==> config.mk <==
export PLATFORM = ihp-sg13g2
export DESIGN_NAME = seg_scan_arbiter
export DESIGN_NICKNAME = d
export VERILOG_FILES = /design/src/rtl/seg_scan_arbiter.sv
export SDC_FILE = /design/constraint.sdc
export NUM_CORES = 1
export LEC_CHECK = 0
export BUFFER_PORTS_ARGS = -buffer_cell sg13g2_buf_1
export CAP_MARGIN = 20
export CELL_PAD_IN_SITES_DETAIL_PLACEMENT = 0
export CELL_PAD_IN_SITES_GLOBAL_PLACEMENT = 1
export CORE_MARGIN = 25
export CORE_UTILIZATION = 40
export DETAILED_ROUTE_END_ITERATION = 10
export PLACE_DENSITY_LB_ADDON = 0.25
export SETUP_SLACK_MARGIN = 0.2
export SKIP_LAST_GASP = 1
export SLEW_MARGIN = 20
export SYNTH_ARGS = -nofsm -noshare
export SYNTH_HDL_FRONTEND = slang
export SYNTH_SLANG_ARGS = --single-unit
export TNS_END_PERCENT = 1
==> constraint.sdc <==
create_clock -name clk -period 1.3 [get_ports clk]
set_clock_uncertainty 0.1 [all_clocks]
set_input_delay 0.195 -clock clk [delete_from_list [all_inputs] [get_ports clk]]
set_output_delay 0.195 -clock clk [all_outputs]
set_load 0.005 [all_outputs]
==> src/rtl/seg_scan_arbiter.sv <==
// Two-requester, frame-aligned owner arbiter that drives a 4-digit multiplexed
// 7-segment display. A requester's data is shadowed only at a frame boundary.
module seg_scan_arbiter #(
    parameter int DIV_MAX = 49999,
    parameter int DIV_W   = 16
) (
    input  logic        clk,
    input  logic        rst_n,
    input  logic        req0,
    input  logic [15:0] data0,
    input  logic        req1,
    input  logic [15:0] data1,
    input  logic        blank_lz,
    output logic        grant0,
    output logic        grant1,
    output logic [6:0]  D,
    output logic [3:0]  An,
    output logic        frame_done
);

    typedef enum logic [1:0] {
        IDLE = 2'd0,
        OWN0 = 2'd1,
        OWN1 = 2'd2
    } state_t;

    logic [DIV_W-1:0] presc_reg;
    logic [1:0]       idx_reg;
    logic             tick;
    logic             frame_end;

    state_t           state_reg;
    state_t           state_next;
    logic [15:0]      shadow_reg;
    logic             last1_reg;      // 1 when the most recent grant went to requester 1
    logic             win0;
    logic             win1;

    logic             grant0_reg;
    logic             grant1_reg;
    logic             frame_done_reg;
    logic [3:0]       an_reg;
    logic [3:0]       an_next;
    logic [6:0]       d_reg;
    logic [6:0]       d_next;

    logic [3:0]       nib [4];
    logic [3:0]       blank_mask;

    assign tick      = (presc_reg == DIV_W'(DIV_MAX));
    assign frame_end = tick && (idx_reg == 2'd3);

    // Prescaler and digit index
    always_ff @(posedge clk or negedge rst_n) begin
        if (!rst_n) begin
            presc_reg <= '0;
            idx_reg   <= 2'd0;
        end else begin
            presc_reg <= tick ? '0 : presc_reg + DIV_W'(1);
            if (tick) begin
                idx_reg <= idx_reg + 2'd1;
            end
        end
    end

    // Owner FSM: state register
    always_ff @(posedge clk or negedge rst_n) begin
        if (!rst_n) begin
            state_reg <= IDLE;
        end else begin
            state_reg <= state_next;
        end
    end

    // Owner FSM: next-state logic, including the round-robin tie break
    always_comb begin
        win0       = 1'b0;
        win1       = 1'b0;
        state_next = state_reg;
        if (frame_end) begin
            if (req0 && req1) begin
                win0 = last1_reg;
                win1 = !last1_reg;
            end else begin
                win0 = req0;
                win1 = req1;
            end
        end
        if (win0) begin
            state_next = OWN0;
        end else if (win1) begin
            state_next = OWN1;
        end
    end

    // Shadow capture, grant bookkeeping and pulses
    always_ff @(posedge clk or negedge rst_n) begin
        if (!rst_n) begin
            shadow_reg     <= 16'h0000;
            last1_reg      <= 1'b1;
            grant0_reg     <= 1'b0;
            grant1_reg     <= 1'b0;
            frame_done_reg <= 1'b0;
        end else begin
            grant0_reg     <= win0;
            grant1_reg     <= win1;
            frame_done_reg <= frame_end;
            if (win0) begin
                shadow_reg <= data0;
                last1_reg  <= 1'b0;
            end else if (win1) begin
                shadow_reg <= data1;
                last1_reg  <= 1'b1;
            end
        end
    end

    // Per-digit nibble split and leading-zero blanking mask; digit 0 is never blanked
    assign blank_mask[0] = 1'b0;
    generate
        for (genvar gi = 0; gi < 4; gi++) begin : g_nib
            assign nib[gi] = shadow_reg[4*gi +: 4];
        end
        for (genvar gi = 1; gi < 4; gi++) begin : g_blank
            assign blank_mask[gi] = blank_lz & ~(|shadow_reg[15:4*gi]);
        end
    endgenerate

    function automatic logic [6:0] hex_to_seg(input logic [3:0] v);
        logic [6:0] seg;
        case (v)
            4'h0:    seg = 7'b1000000;
            4'h1:    seg = 7'b1111001;
            4'h2:    seg = 7'b0100100;
            4'h3:    seg = 7'b0110000;
            4'h4:    seg = 7'b0011001;
            4'h5:    seg = 7'b0010010;
            4'h6:    seg = 7'b0000010;
            4'h7:    seg = 7'b1111000;
            4'h8:    seg = 7'b0000000;
            4'h9:    seg = 7'b0010000;
            4'hA:    seg = 7'b0001000;
            4'hB:    seg = 7'b0000011;
            4'hC:    seg = 7'b1000110;
            4'hD:    seg = 7'b0100001;
            4'hE:    seg = 7'b0000110;
            default: seg = 7'b0001110;
        endcase
        return seg;
    endfunction

    // Owner FSM: output logic (display drive for the current digit slot)
    always_comb begin
        an_next = 4'b1111;
        d_next  = 7'b1111111;
        case (state_reg)
            OWN0, OWN1: begin
                if (!blank_mask[idx_reg]) begin
                    an_next = ~(4'b0001 << idx_reg);
                    d_next  = hex_to_seg(nib[idx_reg]);
                end
            end
            default: begin
                an_next = 4'b1111;
                d_next  = 7'b1111111;
            end
        endcase
    end

    always_ff @(posedge clk or negedge rst_n) begin
        if (!rst_n) begin
            an_reg <= 4'b1111;
            d_reg  <= 7'b1111111;
        end else begin
            an_reg <= an_next;
            d_reg  <= d_next;
        end
    end

    assign grant0     = grant0_reg;
    assign grant1     = grant1_reg;
    assign frame_done = frame_done_reg;
    assign An         = an_reg;
    assign D          = d_reg;

endmodule

==> metrics.md, run 1 <==
| Metric | Value |
|---|---|
| Outcome | complete, no violations |
| Initial antenna violation count | 0 |
| Crit Path Class | reg -> reg |
| Cts bufs inserted | 9 |
| F_max | about 0.80 GHz |
| Clk buf depth | 2 |
| DRC | 0 |
| Internal power | approximately 2.4 mW |
| Buf+Inv Stages, Crit Path | 3 |
| Post-place instance area | 5370 µm² |
| IO Port Bufs | 50 |
| Clock power share | between 20% and 30% |
| PD cells | approximately 510 nW/µm² |
| DR WL/cell | between 20 and 25 µm |
| RR Startpoint | idx_reg[0] |
| Sink Count | 51 |
| Most used DFF post-synth | dfrbpq_1 |
| Unrepaired setup endpoints after global routing | yes |
| Htree depth | 3 |
| Max cap viols | 0 |
| Yosys top cell area share | a little over half |
| Final critical-path required period | 1.25 ns |
| GRT Resource Usage Total | approximately 4.9% |
| NetSw | between 0.4 and 0.5 mW |
| Worst rel slew slack | roughly 90% |
| Syn-to-layout area delta | 21.8% |
| Core ar. | 11300 µm² |
| Comb power frac | around 6.2% |
| Leak | 379 nW |
| Hold Startpoint | req0 |
| Vias | 2075 |
| Seq cells post-synth | a little over 50 |
| Share of layout cells above drive strength 1 | between 10% and 20% |
| CP Capture Type | register |
| Routability cong. | 0.502 |
| # rows | 28 |
| Clock transition at path regs | 0.05 ns |
| Finished Core Util | about half |
| I/O pin cnt | about 50 |
| Top delay family on crit path | multiplexers |
| CP Launch Point | idx_reg[0] |
| WL Metal3 | roughly 3900 µm |
| Die height | 157 µm |
| WL Metal2 | ~4400 µm |
| Vias in the first global route | approximately 2.3k |
| Clk Latency, worst-skew pair | 0.23 ns |
| Setup slack after layout | around 0.054 ns |
| Mapped Area | 4610 µm² |
| Post-DP HPWL | roughly 6700 µm |
| Hold/Removal Path Class | in -> reg |
| Antenna-violating nets left | 0 |
| WL final | between 8000 and 9000 µm |
| Root Driver | buf_4 |
| Cells after synthesis | 260 |
| Worst Path Required | 1.31 ns |
| Area contributors post-synth | dfrbpq_1 (54%), o21ai_1 (4.9%), nor2_1 (4.7%), xnor2_1 (4.4%), or2_1 (3.7%) |
| TritonRoute pass-1 iters | 4 |
| Metal2 Track Usage GR | 11.9% |
| DRT iter0 DRCs | 95 |
| Global-route wire length before repair | around 14000 µm |
| Sequential share of the synthesized area | approximately 54% |
| Post-synth top cells | dfrbpq_1 (51), nor2_1 (30), o21ai_1 (25) |
| Crit path DAT | 1.26 ns |
| CP cell instances | buf_8 -> mux4_1 -> buf_2 -> buf_1 -> o21ai_1 -> mux2_1 -> nor2_1 |
| Routed wl Metal4 | 58 µm |
| Via density | approximately 5.6 |
| CTS tree | done |
| Final Hold Fails | 0 |
| Slowest-stage cell, CP | mux4_1 |
| Element type at the critical path start | register |
| Syn nets | 297 |
| Pre-CTS setup slack | between 0.03 and 0.04 ns |
| Synth area leader | dfrbpq_1 |
| Slew of the pin with the lowest slew margin | 0.240 ns |
| Switching portion of total power | 15.1% |
| Tapcell Cnt | 0 |
| Sequential Power Share | 73.1% |
| Final Cell Area | 5620 µm² |
| Yosys Warn Count | 1 |
| Largest net degree at the start of global routing | 9 |
| Final worst-path cycle share | 95.8% |
| Metal3 usage | under 10% |
| Worst VDD drop | between 6000 and 7000 µV |
| Initial Utilization | between 40% and 50% |
| Most used routing layer | Metal2 |
| Layout Nets | approximately 400 |
| Ant diodes | 0 |
| Hold Worst Slack | roughly 0.09 ns |
| Critical Path Max Stage Delay | approximately 0.32 ns |
| Avg Inst Size Synth | around 18 µm² |
| Max-fanout violation count | 0 |
| Die area | between 20000 and 25000 µm² |
| Slew Viols, Final | 0 |
| Post-synthesis cell type count | 31 |
| Worst-path fanout max | 8 |
| Overflow after GRT | 0 |
| # setup viols final | 0 |
| Most frequent cell after synthesis | dfrbpq_1 |
| GRT Metal4 Usage | 0% |
| Die width | ~160 µm |
cell families (layout without fill, tap and decap cells):
| family | after synthesis | count (layout) | share of synthesized area [%] |
|---|---|---|---|
| muxes | 6 | 6 | 4.09 |
| AOI/OAI and AO/OA | 52 | 52 | 11.1 |
| xor gates and xnor gates | 18 | 18 | 5.66 |
| DFF | 51 | 51 | 54.2 |
| buffers and inverters | 34 | 142 | 5.19 |
| and+or+nand+nor | 99 | 99 | 19.7 |
power by group through the flow:
stage / Combinational (mW) / Sequential (mW) / Clock (mW)
3_5_place_dp: 0.177 / 2.13 / 0
6_report: 0.178 / 2.10 / 0.596
3_3_place_gp: 0.175 / 2.13 / 0
4_1_cts: 0.178 / 2.10 / 0.616
5_1_grt: 0.204 / 2.10 / 0.676
2_1_floorplan: 0.0812 / 2.12 / 0
what timing repair did:
item / CTS / global route
pin swaps: 2 / 4
endpoints found under the setup margin: 39 / 42
resized for setup: 2 / 2
setup buffers: 3 / 8
hold buffers: 0 / 0
worst register-to-register path: cells and delay by family (launching register included):
kind | cells | stage delay, ns
mux | 2 | 0.43
flops | 1 | 0.20
compound gates | 1 | 0.09
buf+inv | 3 | 0.28
simple gates | 1 | 0.03
stage by stage:
| stage | TNS, ns | power [mW] | cells |
|---|---|---|---|
| 2_1_floorplan | -0.0678 | 2.20 | 260 |
| 3_3_place_gp | 0 | 2.30 | 343 |
| 3_5_place_dp | 0 | 2.30 | 343 |
| 4_1_cts | 0 | 2.89 | 360 |
| 5_1_grt | -0.288 | 2.98 | 368 |
| 6_report | 0 | 2.88 | 368 |
final cells by class:
type | instances | area [µm²]
clock buffers | 9 | 131
fillers | 682 | 5660
multi-input cells | 175 | 1870
flip-flops and latches | 51 | 2510
inverters | 23 | 125
repair buffers | 105 | 953
clock inverters | 5 | 27.2
per-layer routing:
metal   share of wire, %  vias up
Metal1                 -     1137
Metal2                53      927
Metal3                47       11
Metal4              0.69        0
Metal5                 0        -
layout by cell type (no fill, tap or decap), types with 2 or more instances in the layout:
master,Yosys,routed
nor2b_1,5,5
nor4_2,3,3
nor2_1,30,30
mux2_1,2,2
inv_1,23,28
nand2b_1,3,3
dfrbpq_1,51,47
nor4_1,3,3
mux4_1,4,4
buf_8,1,9
a21oi_1,18,18
and2_1,2,2
nor3_2,2,2
nand4_1,5,5
a221oi_1,6,6
o21ai_1,25,25
and4_1,3,3
dfrbpq_2,0,4
buf_4,2,13
nor3_1,3,3
buf_1,6,84
nand3_1,4,4
xnor2_1,14,14
a21o_1,2,2
buf_2,2,8
nand2_1,14,14
or2_1,19,19
xor2_1,4,4
path summary, 6_finish.rpt:
check,to,cells after the start,slack [ns]
min in group asynchronous,presc_reg[12],1,0.23
setup / recovery,D[3],7,0.05
hold reg to reg,presc_reg[10],1,0.20
max in group asynchronous,idx_reg[1],2,0.57
hold / removal,grant0,3,0.09
setup reg to reg,D[3],7,0.05
Power figures use the tool's default switching activity.
==> run 2, diff against run 1 <==
--- a/config.mk
+++ b/config.mk
@@ -5,7 +5,7 @@
 export SDC_FILE = /design/constraint.sdc
 export NUM_CORES = 1
 export LEC_CHECK = 0
-export BUFFER_PORTS_ARGS = -buffer_cell sg13g2_buf_1
+export BUFFER_PORTS_ARGS = -buffer_cell sg13g2_buf_2
 export CAP_MARGIN = 20
 export CELL_PAD_IN_SITES_DETAIL_PLACEMENT = 0
 export CELL_PAD_IN_SITES_GLOBAL_PLACEMENT = 1
==> constraint.sdc (replaced) <==
create_clock -name clk -period 1.3 [get_ports clk]
set_clock_uncertainty 0.1 [all_clocks]
set_input_delay 0.13 -clock clk [delete_from_list [all_inputs] [get_ports clk]]
set_output_delay 0.13 -clock clk [all_outputs]
set_load 0.005 [all_outputs]
==> run 2 against run 1 <==
Against the previous run:
- die area did not move
- first-iteration DRC count fell by 13%
- largest power group unchanged
- register-to-register slack worse by 0.03 ns
- design area is 1.0% higher
- critical path depth unchanged
- non-clock buffer count up 5
- via count is 0.39% higher
==> metrics.md, run 2 (synthesis gave the netlist of run 1 again) <==
| Metric | Value |
|---|---|
| Ant diodes | 0 (unchanged) |
| CTS tree | done |
| Crit path capture | shadow_reg[4] |
| R2r worst-path depth | 7 (unchanged) |
| TritonRoute pass-1 iters | 4 (unchanged) |
| # setup viols final | 0 (unchanged) |
| Setup slack after layout | 0.0222 ns (-0.0318 ns) |
| Syn-to-layout area delta | 23.0% |
| Final worst-path cycle share | 98.3% (+2.4 points) |
| R2R setup slack | 0.02 ns (-0.03 ns) |
| Worst VDD drop | 3130 µV (-55%) |
| Worst Path Required | 1.31 ns (about the same) |
| Slew of the pin with the lowest slew margin | 0.225 ns (-0.0150 ns) |
| DRT iter0 DRCs | 83 (-13%) |
| Global-route wire length before repair | 13300 µm (-1.8%) |
| Pre-CTS setup slack | -0.0764 ns (-0.111 ns) |
| Max cap viols | 0 (unchanged) |
| Die area | 24800 µm² (unchanged) |
| F_max | 0.783 GHz (-2.5%) |
| I/O pin cnt | 51 (unchanged) |
| Routability cong. | 0.502 (about the same) |
| Routed wl Metal4 | 31 µm (-47%) |
| Vias | 2083 (+0.39%) |
| Antenna-violating nets left | 0 (unchanged) |
| Hold Worst Slack | 0.0262 ns (-0.0628 ns) |
| Core ar. | 11300 µm² (unchanged) |
| IO Port Bufs | 50 (unchanged) |
| Unrepaired setup endpoints after global routing | yes |
| Post-DP HPWL | 6700 µm (about the same) |
| Sink Count | 51 (unchanged) |
| Clock transition at path regs | 0.05 ns (about the same) |
| Inst Count DP | 351 (+2.3%) |
| WL Metal3 | 3780 µm (-2.6%) |
| Outcome | complete, no violations |
| Initial antenna violation count | 0 (unchanged) |
| Final Hold Fails | 0 (unchanged) |
| Hold path cells | 3 (unchanged) |
| Vias in the first global route | 2231 (-2.1%) |
| Die width | 157 µm (unchanged) |
| Die height | 157 µm (unchanged) |
| Most frequent cells in the layout | buf_2 (63), dfrbpq_1 (47), buf_1 (41) |
| Element type at the critical path start | register |
| Final critical-path required period | 1.28 ns (+0.0318 ns) |
| Clk buf depth | 2 (unchanged) |
| Hold/Removal Path Class | in -> reg |
| RR Startpoint | presc_reg[12] |
| Leak | 376 nW (-0.63%) |
| Initial Utilization | 40.9% (unchanged) |
| Layout Nets | 407 (+1.2%) |
| Largest net degree at the start of global routing | 9 (unchanged) |
| Share of layout cells above drive strength 1 | 24.9% (+14 points) |
| Max-fanout violation count | 0 (unchanged) |
| DR WL/cell | 22.5 µm (-0.68%) |
| Worst rel slew slack | 91.0% (+0.60 points) |
| Clk Latency, worst-skew pair | 0.24 ns (about the same) |
| Slowest-stage cell, CP | dfrbpq_2 |
| Crit Path Class | reg -> reg |
| Layout Cells excl Fill | 373 (+1.4%) |
| Overflow after GRT | 0 (unchanged) |
| Most common cell after layout, fill and taps aside | buf_2 |
| Htree depth | 3 (unchanged) |
| Root Driver | buf_4 |
| Tapcell Cnt | 0 (unchanged) |
| Fillers | 673 (-1.3%) |
| PD cells | 509 nW/µm² (-0.58%) |
| Cts bufs inserted | 9 (unchanged) |
| Worst-path fanout max | 6 (-2) |
| CP Launch Point | presc_reg[12] |
| WL final | 8410 µm (+0.67%) |
| Critical Path Max Stage Delay | 0.19 ns (-0.13 ns) |
| RR Endpoint | shadow_reg[4] |
| DRC | 0 (unchanged) |
| Crit path DAT | 1.29 ns (+0.03 ns) |
| Via density | 5.58 (-0.96%) |
| CP cell instances | nor4_2 -> nand4_1 -> buf_2 -> nor4_2 -> buf_2 -> buf_1 -> a21oi_1 |
| WL Metal2 | 4590 µm (+4.2%) |
| Slew Viols, Final | 0 (unchanged) |
| CP Capture Type | register |
| GRT Resource Usage Total | 4.88% (-0.0082 points) |
| # rows | 28 (unchanged) |
-- run 2: timing repair --
| item | in CTS | in global routing |
|---|---|---|
| setup endpoints to repair | 42 | 43 |
| resized for setup | 1 | 13 |
| hold buffers | 1 | 0 |
| endpoints found under the hold margin | 1 | 0 |
| pin swaps | 2 | 5 |
| setup buffers | 2 | 5 |
-- run 2: critical path: cells and delay by family (launching register included) --
family          cells  cell delay [ns]
simple gates        3             0.42
buf+inv             3             0.37
compound gates      1             0.07
flops               1             0.19
-- run 2: report_power, final --
part	internal, mW	switching (mW)
Combinational	0.0946	0.0883
Sequential	2.09	0.0161
Clock	0.267	0.335
Total	2.45	0.440
-- run 2: routing by layer --
| metal | share of wire (%) | track usage [%] |
|---|---|---|
| Metal2 | 55 | 12.1 |
| Metal3 | 45 | 7.88 |
| Metal4 | 0.37 | 0 |
| Metal5 | 0 | 0 |
-- run 2: worst min path at each step --
stage / startpoint / end / slack (ns)
2_1_floorplan: rst_n / An[0] / 0.13
3_3_place_gp: presc_reg[10] / presc_reg[10] / 0.18
3_5_place_dp: presc_reg[10] / presc_reg[10] / 0.19
4_1_cts: data0[11] / shadow_reg[11] / 0.01
5_1_grt: data0[11] / shadow_reg[11] / 0.003
6_report: data0[8] / shadow_reg[8] / 0.03
-- run 2: per-stage QoR --
stage | setup TNS (ns) | utilization (%) | total power, mW | cell area [µm²]
after floorplan | -0.0678 | - | 2.20 | 4620
after global placement | -0.349 | 47.8 | 2.31 | 5390
after detailed placement | -0.942 | 47.8 | 2.31 | 5390
after CTS | -1.44 | 49.5 | 2.91 | 5580
after global routing | -1.10 | 50.3 | 2.99 | 5670
final | 0 | 50.3 | 2.89 | 5670
-- run 2: final cells by class --
class / count / area (µm²) / share of cell area, %
multi-input cells: 175 / 1900 / 33.5
clock buffers: 9 / 131 / 2.30
flip-flops and latches: 51 / 2510 / 44.2
repair buffers: 110 / 985 / 17.4
inverters: 23 / 125 / 2.21
clock inverters: 5 / 27.2 / 0.480
